<file path="src/rtl/reg_ext_decoder.sv">
// Extends short register fields with programmable prefixes, registers the extended pair
// behind a valid/ready handshake and tracks in-flight destinations in a busy scoreboard.
module reg_ext_decoder #(
  parameter int unsigned       FW         = 2,
  parameter int unsigned       PW         = 2,
  parameter logic [PW-1:0]     RD_PFX_RST = 2'b11,
  parameter logic [PW-1:0]     RP_PFX_RST = 2'b10,
  localparam int unsigned      AW         = FW + PW,
  localparam int unsigned      NB         = 1 << AW
) (
  input  logic          clk,
  input  logic          rst_n,
  input  logic          i_in_valid,
  output logic          o_in_ready,
  input  logic [FW-1:0] i_in_rd,
  input  logic [FW-1:0] i_in_rp,
  output logic          o_out_valid,
  input  logic          i_out_ready,
  output logic [AW-1:0] o_out_ext_rd,
  output logic [AW-1:0] o_out_ext_rp,
  input  logic          i_cfg_we,
  input  logic          i_cfg_sel,
  input  logic [PW-1:0] i_cfg_pfx,
  input  logic          i_wb_valid,
  input  logic [AW-1:0] i_wb_addr,
  input  logic          i_flush,
  output logic [NB-1:0] o_sb_busy
);

  logic [PW-1:0] r_rd_pfx, r_rp_pfx;
  logic          r_out_valid;
  logic [AW-1:0] r_out_ext_rd, r_out_ext_rp;
  logic [NB-1:0] r_sb_busy;

  logic [AW-1:0] w_ext_rd, w_ext_rp;
  logic [NB-1:0] w_wb_mask, w_eff_busy, w_sb_busy_d;
  logic          w_hazard, w_in_ready, w_accept;

  assign w_ext_rd = {r_rd_pfx, i_in_rd};
  assign w_ext_rp = {r_rp_pfx, i_in_rp};

  // A write-back landing this cycle releases its index for the hazard check already.
  assign w_wb_mask  = i_wb_valid ? ({{(NB-1){1'b0}}, 1'b1} << i_wb_addr) : '0;
  assign w_eff_busy = r_sb_busy & ~w_wb_mask;
  assign w_hazard   = w_eff_busy[w_ext_rp] | w_eff_busy[w_ext_rd];

  assign w_in_ready = (~r_out_valid | i_out_ready) & ~w_hazard & ~i_flush;
  assign w_accept   = i_in_valid & w_in_ready;

  // Clear before set so an accept wins over a write-back to the same index.
  always_comb begin
    w_sb_busy_d = r_sb_busy;
    if (i_flush) begin
      w_sb_busy_d = '0;
    end else begin
      w_sb_busy_d = r_sb_busy & ~w_wb_mask;
      if (w_accept) w_sb_busy_d[w_ext_rd] = 1'b1;
    end
  end

  always_ff @(posedge clk or negedge rst_n) begin
    if (!rst_n) begin
      r_out_valid  <= 1'b0;
      r_out_ext_rd <= '0;
      r_out_ext_rp <= '0;
      r_sb_busy    <= '0;
      r_rd_pfx     <= RD_PFX_RST;
      r_rp_pfx     <= RP_PFX_RST;
    end else begin
      if (i_flush) begin
        r_out_valid <= 1'b0;
      end else if (w_accept) begin
        r_out_valid  <= 1'b1;
        r_out_ext_rd <= w_ext_rd;
        r_out_ext_rp <= w_ext_rp;
      end else if (i_out_ready) begin
        r_out_valid <= 1'b0;
      end
      r_sb_busy <= w_sb_busy_d;
      if (i_cfg_we) begin
        if (i_cfg_sel) r_rp_pfx <= i_cfg_pfx;
        else           r_rd_pfx <= i_cfg_pfx;
      end
    end
  end

  assign o_in_ready   = w_in_ready;
  assign o_out_valid  = r_out_valid;
  assign o_out_ext_rd = r_out_ext_rd;
  assign o_out_ext_rp = r_out_ext_rp;
  assign o_sb_busy    = r_sb_busy;

endmodule

</file>
<file path="config.mk">
export PLATFORM = ihp-sg13g2
export DESIGN_NAME = reg_ext_decoder
export DESIGN_NICKNAME = d
export VERILOG_FILES = /design/src/rtl/reg_ext_decoder.sv
export SDC_FILE = /design/constraint.sdc
export NUM_CORES = 1
export LEC_CHECK = 0
export BUFFER_PORTS_ARGS = -buffer_cell sg13g2_buf_2
export CAP_MARGIN = 20
export CORE_MARGIN = 35
export CORE_UTILIZATION = 45
export DETAILED_ROUTE_END_ITERATION = 6
export MAX_ROUTING_LAYER = Metal4
export PLACE_DENSITY = 0.7
export SLEW_MARGIN = 20
export SYNTH_ARGS = -nofsm -noshare
export SYNTH_HDL_FRONTEND = slang
export SYNTH_SLANG_ARGS = --single-unit
</file>
<file path="constraint.sdc">
create_clock -name clk -period 1.4 [get_ports clk]
set_input_delay 0.21 -clock clk [delete_from_list [all_inputs] [get_ports clk]]
set_output_delay 0.21 -clock clk [all_outputs]
set_load 0.01 [all_outputs]
</file>
==> results of run 1 <==
[power breakdown]
group	total (W)	switching, W	internal [W]
registers	0.00131	0.0000412	0.00127
logic	0.000486	0.000215	0.000272
clock network	0.000428	0.000188	0.000240
[layout by cell type, fill, tap and decap left out, types with 8 or more instances in the layout]
cell type   n
nand2_1    17
dfrbpq_1   29
buf_2      49
nor2_1     26
nor2b_1     9
nor3_1     12
a21o_1     17
buf_4      11
o21ai_1    15
mux2_1     10
inv_1       8
nand2b_1   12
buf_8      10
buf_1      66
[routing by layer]
layer	vias to the layer above	GRT usage (%)	wire (µm)
Metal1	1059	-	-
Metal2	872	11.7	4410
Metal3	73	8.22	4100
Metal4	0	0	540
Metal5	-	-	0
[cell type report]
cell class                 count  area share (%)
timing repair buffer         130            27.7
sequential                    29            29.7
clock buffer                   9            2.73
clock inverter                 3           0.341
multi-input combinational    175            39.0
inverter                       5           0.569
[repair_timing]
action                                  4_1_cts  5_1_grt
cloned                                        0        0
gates resized for setup                      16       15
pin swaps                                    10       19
endpoints found under the setup margin       24       26
setup buffers                                15        5
[flip-flops by register name, indices dropped and copies added, names as in the netlist]
name          flops
o_sb_busy        16
o_out_ext_rd      4
o_out_ext_rp      4
r_rd_pfx          2
r_rp_pfx          2
o_out_valid       1
[worst paths after layout]
| path | slack (ns) | from | to |
|---|---|---|---|
| min in group asynchronous | 0.23 | rst_n | o_sb_busy[0]$_DFF_PN0_ |
| worst max register to register | -0.08 | r_rp_pfx[0]$_DFFE_PN0P_ | o_sb_busy[11]$_DFF_PN0_ |
| worst max-delay path | -0.19 | i_wb_valid | o_in_ready |
| worst min-delay path | 0.14 | i_cfg_pfx[0] | r_rd_pfx[0]$_DFFE_PN1P_ |
| worst min register to register | 0.30 | r_rd_pfx[0]$_DFFE_PN1P_ | r_rd_pfx[0]$_DFFE_PN1P_ |
| max in group asynchronous | 0.86 | rst_n | o_sb_busy[15]$_DFF_PN0_ |
[per-stage QoR]
| stage | power [W] | area [µm²] | utilization, % |
|---|---|---|---|
| 2_1_floorplan | 0.00156 | 3500 | - |
| 3_3_place_gp | 0.00176 | 4250 | 58.2 |
| 3_5_place_dp | 0.00177 | 4250 | 58.2 |
| 4_1_cts | 0.00223 | 4640 | 63.5 |
| 5_1_grt | 0.00232 | 4790 | 65.5 |
| 6_report | 0.00223 | 4790 | 65.5 |
[kinds of logic after synthesis]
logic type	count (synthesis)	share of synthesized area, %
mux	15	8.04
compound gates	42	13.6
buf+inv	18	7.06
simple gates	118	30.7
flops	29	40.6
[cells in the mapped netlist]
master / count / area share [%]
a21o_1: 17 / 6.2
a21oi_1: 2 / 0.52
a221oi_1: 5 / 2.1
a22oi_1: 3 / 0.93
and2_1: 5 / 1.3
and3_1: 3 / 1.1
and4_1: 3 / 1.2
buf_1: 5 / 1.0
buf_16: 1 / 1.3
buf_4: 3 / 1.2
buf_8: 4 / 2.7
dfrbpq_1: 29 / 41
inv_1: 5 / 0.78
mux2_1: 10 / 5.2
mux2_2: 5 / 2.9
nand2_1: 18 / 3.7
nand2b_1: 14 / 3.6
nand3_1: 7 / 1.8
nand3b_1: 3 / 1.1
nand4_1: 1 / 0.31
nor2_1: 26 / 5.4
nor2b_1: 9 / 2.3
nor2b_2: 1 / 0.36
nor3_1: 15 / 3.9
nor4_1: 4 / 1.2
nor4_2: 1 / 0.62
o21ai_1: 15 / 3.9
or2_1: 1 / 0.26
or2_2: 4 / 1.2
or3_1: 3 / 1.1
==> results.md, run 1 <==
- Min-delay worst type: in2reg
- Avg Inst Size Synth: between 15 and 20 µm²
- Worst Path Arrival: roughly 1.4 ns
- CP top delay family: simple AND/OR/NAND/NOR gates
- Failing checks: negative setup slack
- Die area: 0.0250 mm²
- Power per cell area: 465 mW/mm²
- Clk sinks: 29
- Post-synthesis register bit count: 29
- Nets: 368
- Detailed Routing Iterations Pass 1: 4
- Required @ worst endpoint: around 1.2 ns
- CP Cell Sequence: buf_2 > nand3b_1 > buf_2 > o21ai_1 > nor3_1 > o21ai_1 > and4_1 > buf_1 > and3_1 > buf_2
- Max cap viols: 0
- Reg2Reg Depth: 10
- Startpoint Class: primary input
- CTS Hold Bufs: 0
- Largest net degree at the start of global routing: 9
- Fin cells: roughly 350
- Maximum clock path buffer count: 2
- Overall Global Routing Usage: slightly below 7%
- Share of layout cells above drive strength 1: between 20% and 30%
- Routed WL per cell: roughly 26 µm
- Worst Setup Slack, final: -0.187 ns
- Num CTS Buffers: 9
- Unrepaired setup endpoints after global routing: true
- Tmin final: between 1.5 and 2 ns
- Post-route DRC: 0
- Area grow syn2layout: 36.9%
- Count of unique library cells instantiated by Yosys: 30
- H-tree levels: 3
- Number of diodes: 0
- Routed wire length: 9.05 mm
- Overflow after GRT: 0
- Final period util: 113%
- Fill cells: ~380
- Routed Antenna Nets: 0
- Drt via density: between 5 and 6
- Storage cell area: about 0.0014 mm²
- Hold Violations, Final: 0
- Worst-path clk slew: 0.04 ns
- CTS root buf: buf_4
- DIE HEIGHT: 158 µm
- Worst Path Buf+Inv: 4
- Iter 0 DRT Violations: approximately 110
- Port bufs: 43
- Setup Viol. Count Final: 26
- Peak VDD IR: 6550 µV
- Fmax: approximately 0.63 GHz
- Slew HR: about nine tenths
- Final Slew Violations: 0
- Detailed placement HPWL: between 7 and 8 mm
- Area of the multi-input gates: approximately 0.0019 mm²
- WS Path Type: in2out
- DR vias: between 2,000 and 2,500
- First-pass GRT wire length: between 10 and 15 mm
- Cell area after synthesis: roughly 0.0035 mm²
- Hold_ws: 0.137 ns
- Vias in the first global route: 2,061
- Top cell by count, worst path: buf_2
- Clock Latency Late Sink: around 0.22 ns
- Global placer's final weighted congestion: 0.623
- Worst-margin pin slew: between 0.2 and 0.25 ns
- CTS tree: done
- Tap cells: 0
- Max-fanout violation count: 0
- Outcome: complete, but fails checks
- Placed cells: 321
- Initial antenna violation count: 0
- Initial Utilization: a little under half
- Hold depth: 2
- Seq/Total Area, Yosys: 40.6%
- TNS Setup: -3.73 ns
- Setup Skew: 0.00326 ns
- Chip width: approximately 160 µm
- Row cnt: 22
- Ports: 44
- Synth Warn #: 1
- Slowest Stage Delay on Critical Path: approximately 0.19 ns
- Net count after synthesis: 240
- Slowest CP cell: and4_1
- Synth Instances: 222
- Critical path fanouts, max: 4
- Setup WS pre-CTS: -0.302 ns
- P_leak: around 190 nW
- Core Area: 0.00730 mm²
- Critical Path Stages: 10
- Worst Setup End Kind: output pin
Power figures use the tool's default switching activity.
==> inputs of run 2 (changes only) <==
--- a/config.mk
+++ b/config.mk
@@ -5,13 +5,15 @@
 export SDC_FILE = /design/constraint.sdc
 export NUM_CORES = 1
 export LEC_CHECK = 0
+export ABC_AREA = 1
 export BUFFER_PORTS_ARGS = -buffer_cell sg13g2_buf_2
 export CAP_MARGIN = 20
 export CORE_MARGIN = 35
 export CORE_UTILIZATION = 45
 export DETAILED_ROUTE_END_ITERATION = 6
 export MAX_ROUTING_LAYER = Metal4
-export PLACE_DENSITY = 0.7
+export PLACE_DENSITY = 0.71
+export SKIP_LAST_GASP = 1
 export SLEW_MARGIN = 20
 export SYNTH_ARGS = -nofsm -noshare
 export SYNTH_HDL_FRONTEND = slang
==> results.md, run 2 <==
- Setup WS pre-CTS: -0.240 ns (+0.0626 ns)
- CTS Hold Bufs: 0 (unchanged)
- Hold Violations, Final: 0 (unchanged)
- Outcome: complete, but fails checks
- Post-route DRC: 0 (unchanged)
- Hold depth: 2 (unchanged)
- Num CTS Buffers: 9 (unchanged)
- Iter 0 DRT Violations: 164 (+52%)
- Initial antenna violation count: 0 (unchanged)
- CTS root buf: buf_4
- Overflow after GRT: 0 (unchanged)
- Layout Utilization: 69.2% (+3.6 points)
- Clock Latency Late Sink: 0.22 ns (about the same)
- Maximum clock path buffer count: 2 (unchanged)
- Clk sinks: 29 (unchanged)
- Worst Setup Slack, final: -0.0681 ns (+0.119 ns)
- H-tree levels: 3 (unchanged)
- Commonest non-fill, non-tap cell in the layout: buf_1
- Clk pwr share: 21.3% (+2.1 points)
- Fin cells: 379 (+8.0%)
- Ports: 44 (unchanged)
- Largest net degree at the start of global routing: 9 (unchanged)
- Max-fanout violation count: 0 (unchanged)
- Area grow syn2layout: 43.5%
- Most common cell in the netlist: nand2_1
- Largest area contributor in the netlist: dfrbpq_1
- CP Cell Sequence: buf_16 > buf_8 > nor3_2 > nand2_2 > nand2_2 > buf_1 > nor2_2 > nor2_2 > nand2_2 > nand2b_1 > nand2_2 > nor2_2 > nand2_2 > nor2_2 > buf_2 > buf_8
- Nets: 396 (+7.6%)
- Largest cells by area after synthesis: dfrbpq_1 44%, nand2_1 14%, nand3_1 12%
- DIE HEIGHT: 155 µm (-2.3%)
- Number of diodes: 0 (unchanged)
- Slowest Stage Delay on Critical Path: 0.13 ns (-0.06 ns)
- Net count after synthesis: 268 (+12%)
- Failing checks: negative setup slack
- Hold path startpoint: i_cfg_pfx[1]
- Slew HR: 89.8% (-0.77 points)
- Placed cells: 334 (+4.0%)
- Routed Antenna Nets: 0 (unchanged)
- Setup Skew: 0.00677 ns (+0.00351 ns)
- Internal: 0.00164 W (-8.2%)
- Die area: 0.0239 mm² (-4.6%)
- Port bufs: 43 (unchanged)
- Combinational share of power: 17.7% (-4.1 points)
- Worst Path Buf+Inv: 5 (+1)
- Power per cell area: 451 mW/mm² (-3.1%)
- Chip width: 155 µm (-2.3%)
- Worst Path Arrival: 1.26 ns (-0.12 ns)
- Max FFs per register: 16 (unchanged)
- Worst-path clk slew: 0.04 ns (about the same)
- Most frequent cells in the layout: 69 x buf_1, 45 x buf_2, 44 x nand2_1, 43 x nand3_1, 38 x nor2_1
- Drt via density: 5.58 (-2.3%)
- Detailed Routing Iterations Pass 1: 4 (unchanged)
- Max cap viols: 0 (unchanged)
- Detailed placement HPWL: 6.82 mm (-6.5%)
- Vias in the first global route: 2,113 (+2.5%)
- CTS tree: done
- Flop pwr share: 60.9% (+2.0 points)
- Reg-to-Reg End: o_sb_busy[3]$_DFF_PN0_
- Worst Setup End Kind: output pin
- Fill cells: 331 (-13%)
- Seq/Total Area, Yosys: 44.2% (+3.6 points)
- Initial Utilization: 48.2% (+0.33 points)
- First-pass GRT wire length: 14.0 mm (+5.4%)
- Worst reg2reg startpoint: o_sb_busy[3]$_DFF_PN0_
- Top cell by count, worst path: nand2_2
- CP top delay family: simple AND/OR/NAND/NOR gates
- Slowest CP cell: nor3_2
- Routed WL per cell: 24.5 µm (-5.1%)
- Hold endpoint: r_rp_pfx[1]$_DFFE_PN1P_
- Share of layout cells above drive strength 1: 29.0% (+2.8 points)
- Unrepaired setup endpoints after global routing: true
- Row cnt: 21 (-4.5%)
- Core Area: 0.00667 mm² (-8.7%)
- Tmin final: 1.47 ns (-0.119 ns)
- Switching Share: 21.3% (+1.4 points)
- DR vias: 2,114 (+5.5%)
- Post-synthesis register bit count: 29 (unchanged)
- Most common flop cell mapped by yosys: dfrbpq_1
- Required @ worst endpoint: 1.19 ns (about the same)
- Cell area after synthesis: 0.00321 mm² (-8.1%)
- Routed wire length: 9.28 mm (+2.5%)
- NetSw: 0.000442 W (-0.21%)
- Synth Instances: 250 (+13%)
- Final period util: 105% (-8.5 points)
- WS Path Type: in2out
- Final Slew Violations: 0 (unchanged)
- Critical path fanouts, max: 6 (+2)
- Count of unique library cells instantiated by Yosys: 17 (-43%)
- Avg Inst Size Synth: 12.9 µm² (-18%)
- Synth Warn #: 1 (unchanged)
- Peak VDD IR: 5850 µV (-11%)
- Setup Viol. Count Final: 5 (-81%)
- Startpoint Class: primary input
- Post-synth top area share: 44.2% (+3.6 points)
- Overall Global Routing Usage: 7.22% (+0.46 points)
- Tap cells: 0 (unchanged)
- Worst-margin pin slew: 0.255 ns (+0.0193 ns)
- Min-delay worst type: in2reg
- R2r setup slk: 0.01 ns (+0.09 ns)
- Most frequent cells after synthesis: 63 x nand2_1, 44 x nor2_1, 43 x nand3_1
- P_leak: 158 nW (-16%)
- Reg2Reg Depth: 15 (+5)
- Fmax: 0.681 GHz (+8.1%)
- Global placer's final weighted congestion: 0.606 (-2.6%)
[run 2: changes by cell type after synthesis, moves of 11 or more]
cell      delta
nand2b_1    -12
inv_1       +11
nor2_1      +18
nand3_1     +36
a21o_1      -17
a21oi_1     +18
nor3_1      -15
nand2_1     +45
[run 2: worst max path at each step]
stage               cells after the start  slack (ns)                           to          from
floorplan                              16      -0.003  o_out_ext_rp[2]$_DFFE_PN0P_    i_wb_valid
global placement                       17       -0.22       o_sb_busy[6]$_DFF_PN0_    i_wb_valid
detailed placement                     17       -0.24  o_out_ext_rd[1]$_DFFE_PN0P_    i_wb_valid
CTS                                    16       -0.01                   o_in_ready    i_wb_valid
global route                           16       -0.14                   o_in_ready  i_wb_addr[1]
finish                                 16       -0.07                   o_in_ready  i_wb_addr[1]
[run 2: final cells by class]
class                           count  area [µm²]  area share [%]
Inverter                           17         120            2.60
Clock inverter                      3        16.3           0.354
Sequential cell                    29        1420            30.8
Clock buffer                        9         131            2.83
Multi-Input combinational cell    196        1740            37.7
Timing Repair Buffer              125        1180            25.7
[run 2: what timing repair did]
item,4_1_cts,5_1_grt
endpoints found under the setup margin,4,24
gates resized for setup,41,10
pin swaps,18,12
endpoints found under the hold margin,0,0
setup buffers,35,4
[run 2: power groups by stage]
stage                     Sequential, W  Combinational (W)  Clock (W)
after global routing            0.00127           0.000409   0.000496
after CTS                       0.00127           0.000363   0.000451
after detailed placement        0.00128           0.000332          0
final                           0.00127           0.000368   0.000444
after global placement          0.00128           0.000325          0
after floorplan                 0.00129           0.000147          0
[run 2: kinds of logic (layout without fill, tap and decap cells)]
logic type | after synthesis | in the layout | synth area share, %
and+or+nand+nor | 164 | 164 | 41.4
DFF | 29 | 29 | 44.2
buffers and inverters | 25 | 154 | 5.31
AOI/OAI and AO/OA | 32 | 32 | 9.03
[run 2: per-stage QoR]
step / area (µm²) / hold WS (ns) / power, W / setup TNS, ns
3_3_place_gp: 3960 / 0.276 / 0.00160 / -4.72
2_1_floorplan: 3250 / 0.284 / 0.00143 / -0.00440
3_5_place_dp: 3960 / 0.284 / 0.00161 / -5.11
5_1_grt: 4610 / 0.112 / 0.00218 / -1.02
4_1_cts: 4550 / 0.126 / 0.00208 / -0.0141
6_report: 4610 / 0.136 / 0.00208 / -0.124
[run 2: routing by layer]
metal / up-vias / wire (µm) / track usage (%)
Metal1: 1096 / - / -
Metal2: 939 / 4770 / 13.3
Metal3: 79 / 4020 / 8.11
Metal4: 0 / 484 / 0
Metal5: - / 0 / -
==> inputs of run 3 (changes only) <==
--- a/config.mk
+++ b/config.mk
@@ -13,6 +13,8 @@
 export DETAILED_ROUTE_END_ITERATION = 6
 export MAX_ROUTING_LAYER = Metal4
 export PLACE_DENSITY = 0.71
+export RECOVER_POWER = 100
+export SKIP_CTS_REPAIR_TIMING = 1
 export SKIP_LAST_GASP = 1
 export SLEW_MARGIN = 20
 export SYNTH_ARGS = -nofsm -noshare
==> results.md, run 3 (synthesized netlist as in run 2, its figures left out) <==
- Required @ worst endpoint: 1.19 ns (about the same)
- Startpoint Class: primary input
- Min-delay worst type: in2reg
- Overflow after GRT: 0 (unchanged)
- Most frequent cells in the layout: 73 x buf_1, 43 x nand3_1, 40 x nand2_1, 36 x nor2_1, 29 x dfrbpq_1
- Metal3 usage: 7.68% (-0.42 points)
- Worst setup path start: i_wb_valid
- CTS tree: done
- Failing checks: negative setup slack
- Clock Latency Late Sink: 0.22 ns (about the same)
- Hold_ws: 0.134 ns (-0.00199 ns)
- Hold path startpoint: i_cfg_pfx[1]
- Tap cells: 0 (unchanged)
- WS Path Type: in2out
- Initial Utilization: 48.2% (unchanged)
- DIE HEIGHT: 155 µm (unchanged)
- Port bufs: 43 (unchanged)
- Reg-to-Reg End: o_out_ext_rd[1]$_DFFE_PN0P_
- H-tree levels: 3 (unchanged)
- Vias in the first global route: 1,915 (-9.4%)
- Final period util: 109% (+4.4 points)
- Core Area: 0.00667 mm² (unchanged)
- First-pass GRT wire length: 12.3 mm (-12%)
- Row cnt: 21 (unchanged)
- Initial antenna violation count: 0 (unchanged)
- Global placer's final weighted congestion: 0.606 (unchanged)
- Worst Setup End Kind: output pin
- Nets: 375 (-5.3%)
- Worst reg2reg startpoint: r_rp_pfx[0]$_DFFE_PN0P_
- Worst-margin pin slew: 0.247 ns (-0.00769 ns)
- Setup Skew: 0.00429 ns (-0.00248 ns)
- CTS root buf: buf_4
- Clk sinks: 29 (unchanged)
- Power per cell area: 466 mW/mm² (+3.3%)
- Area of the multi-input gates: 0.00176 mm² (+1.1%)
- Worst-path clk slew: 0.04 ns (about the same)
- Internal: 0.00163 W (-0.37%)
- Maximum clock path buffer count: 2 (unchanged)
- Share of layout cells above drive strength 1: 25.4% (-3.6 points)
- Die area: 0.0239 mm² (unchanged)
- Outcome: complete, but fails checks
- Routed wire length: 8.88 mm (-4.3%)
- Final Slew Violations: 0 (unchanged)
- Combinational share of power: 17.6% (about the same)
- Max FFs per register: 16 (unchanged)
- Chip width: 155 µm (unchanged)
- Fill cells: 369 (+11%)
- Fmax: 0.654 GHz (-4.0%)
- Routed WL per cell: 24.8 µm (+1.3%)
- Area grow syn2layout: 38.6%
- Pwr Total: 0.00207 W (-0.26%)
- Worst Setup Slack, final: -0.130 ns (-0.0619 ns)
- NetSw: 0.000443 W (+0.14%)
- Busiest grt layer: Metal2
- Storage cell area: 0.00142 mm² (unchanged)
- Peak VDD IR: 8120 µV (+39%)
- Detailed Routing Iterations Pass 1: 5 (+1)
- Metal2 global-route usage: 11.1% (-2.2 points)
- Reg2Reg Depth: 13 (-2)
- R2r setup slk: -0.01 ns (-0.02 ns)
- Largest net degree at the start of global routing: 9 (unchanged)
- Switching Share: 21.4% (+0.086 points)
- Number of diodes: 0 (unchanged)
- Hold Violations, Final: 0 (unchanged)
- Post-route DRC: 0 (unchanged)
- Commonest non-fill, non-tap cell in the layout: buf_1
- Flop pwr share: 61.0% (about the same)
- Unrepaired setup endpoints after global routing: true
- Setup Viol. Count Final: 17 (+12)
- DR vias: 2,040 (-3.5%)
- Overall Global Routing Usage: 6.38% (-0.84 points)
- Slew HR: 90.1% (+0.31 points)
- Max cap viols: 0 (unchanged)
- Metal4 GRT Util: 0% (unchanged)
- Iter 0 DRT Violations: 139 (-15%)
- Drt via density: 5.70 (+2.2%)
- Clk pwr share: 21.4% (about the same)
- Detailed placement HPWL: 6.82 mm (unchanged)
- Max-fanout violation count: 0 (unchanged)
- Routed Antenna Nets: 0 (unchanged)
- Critical path fanouts, max: 4 (-2)
- Critical Path End: o_in_ready
- Tmin final: 1.53 ns (+0.0619 ns)
- Ports: 44 (unchanged)
- P_leak: 160 nW (+0.96%)
- Num CTS Buffers: 9 (unchanged)
- Worst Path Arrival: 1.32 ns (+0.06 ns)
==> run 3: cell count changes in the layout (fill, tap and decap cells not counted), sizes merged <==
cell / delta
buf: -21
==> run 3: cell type report <==
type                       instances  area share [%]
inverter                          17            2.61
timing repair buffer             104            22.7
clock buffer                       9            2.93
multi-input combinational        196            39.5
sequential                        29            31.9
clock inverter                     3           0.367
==> run 3: per-stage QoR <==
stage	cell area [µm²]	instances	worst slack [ns]	TNS [ns]	utilization [%]
after detailed placement	3960	334	-0.240	-5.11	59.3
after floorplan	3250	250	-0.00263	-0.00440	-
final	4450	358	-0.130	-1.15	66.8
after global routing	4450	358	-0.196	-2.52	66.8
after CTS	4100	346	-0.231	-0.254	61.5
after global placement	3960	334	-0.221	-4.72	59.3
==> run 3: worst min-delay path by stage <==
stage / endpoint / cells past startpoint
5_1_grt: r_rp_pfx[1]$_DFFE_PN1P_ / 2
2_1_floorplan: o_out_ext_rp[3]$_DFFE_PN0P_ / 1
4_1_cts: r_rp_pfx[1]$_DFFE_PN1P_ / 2
6_report: r_rp_pfx[1]$_DFFE_PN1P_ / 2
3_3_place_gp: o_out_ext_rp[2]$_DFFE_PN0P_ / 2
3_5_place_dp: o_out_ext_rp[2]$_DFFE_PN0P_ / 2
==> run 3: worst max-delay path: stages <==
cell      delay [ns]
buf_16          0.05
inv_8           0.02
nor2_2          0.10
nand3_1         0.18
nand2_2         0.08
nor2_2          0.04
nor2_2          0.07
nand2_1         0.06
nand2_1         0.06
nand2b_2        0.05
nor2_2          0.06
nand2_2         0.06
nor2_2          0.09
buf_2           0.11
buf_8           0.07
==> run 3: layer usage <==
layer	routed length, µm	vias up	part of all wire [%]
Metal2	4520	902	51
Metal1	-	1059	-
Metal5	0	-	0
Metal4	445	0	5.0
Metal3	3920	79	44
==> run 3: power by group through the flow <==
stage	logic, W	registers [W]	clock network (W)
final	0.000364	0.00127	0.000444
after detailed placement	0.000332	0.00128	0
after floorplan	0.000147	0.00129	0
after global routing	0.000404	0.00127	0.000491
after global placement	0.000325	0.00128	0
after CTS	0.000332	0.00127	0.000451
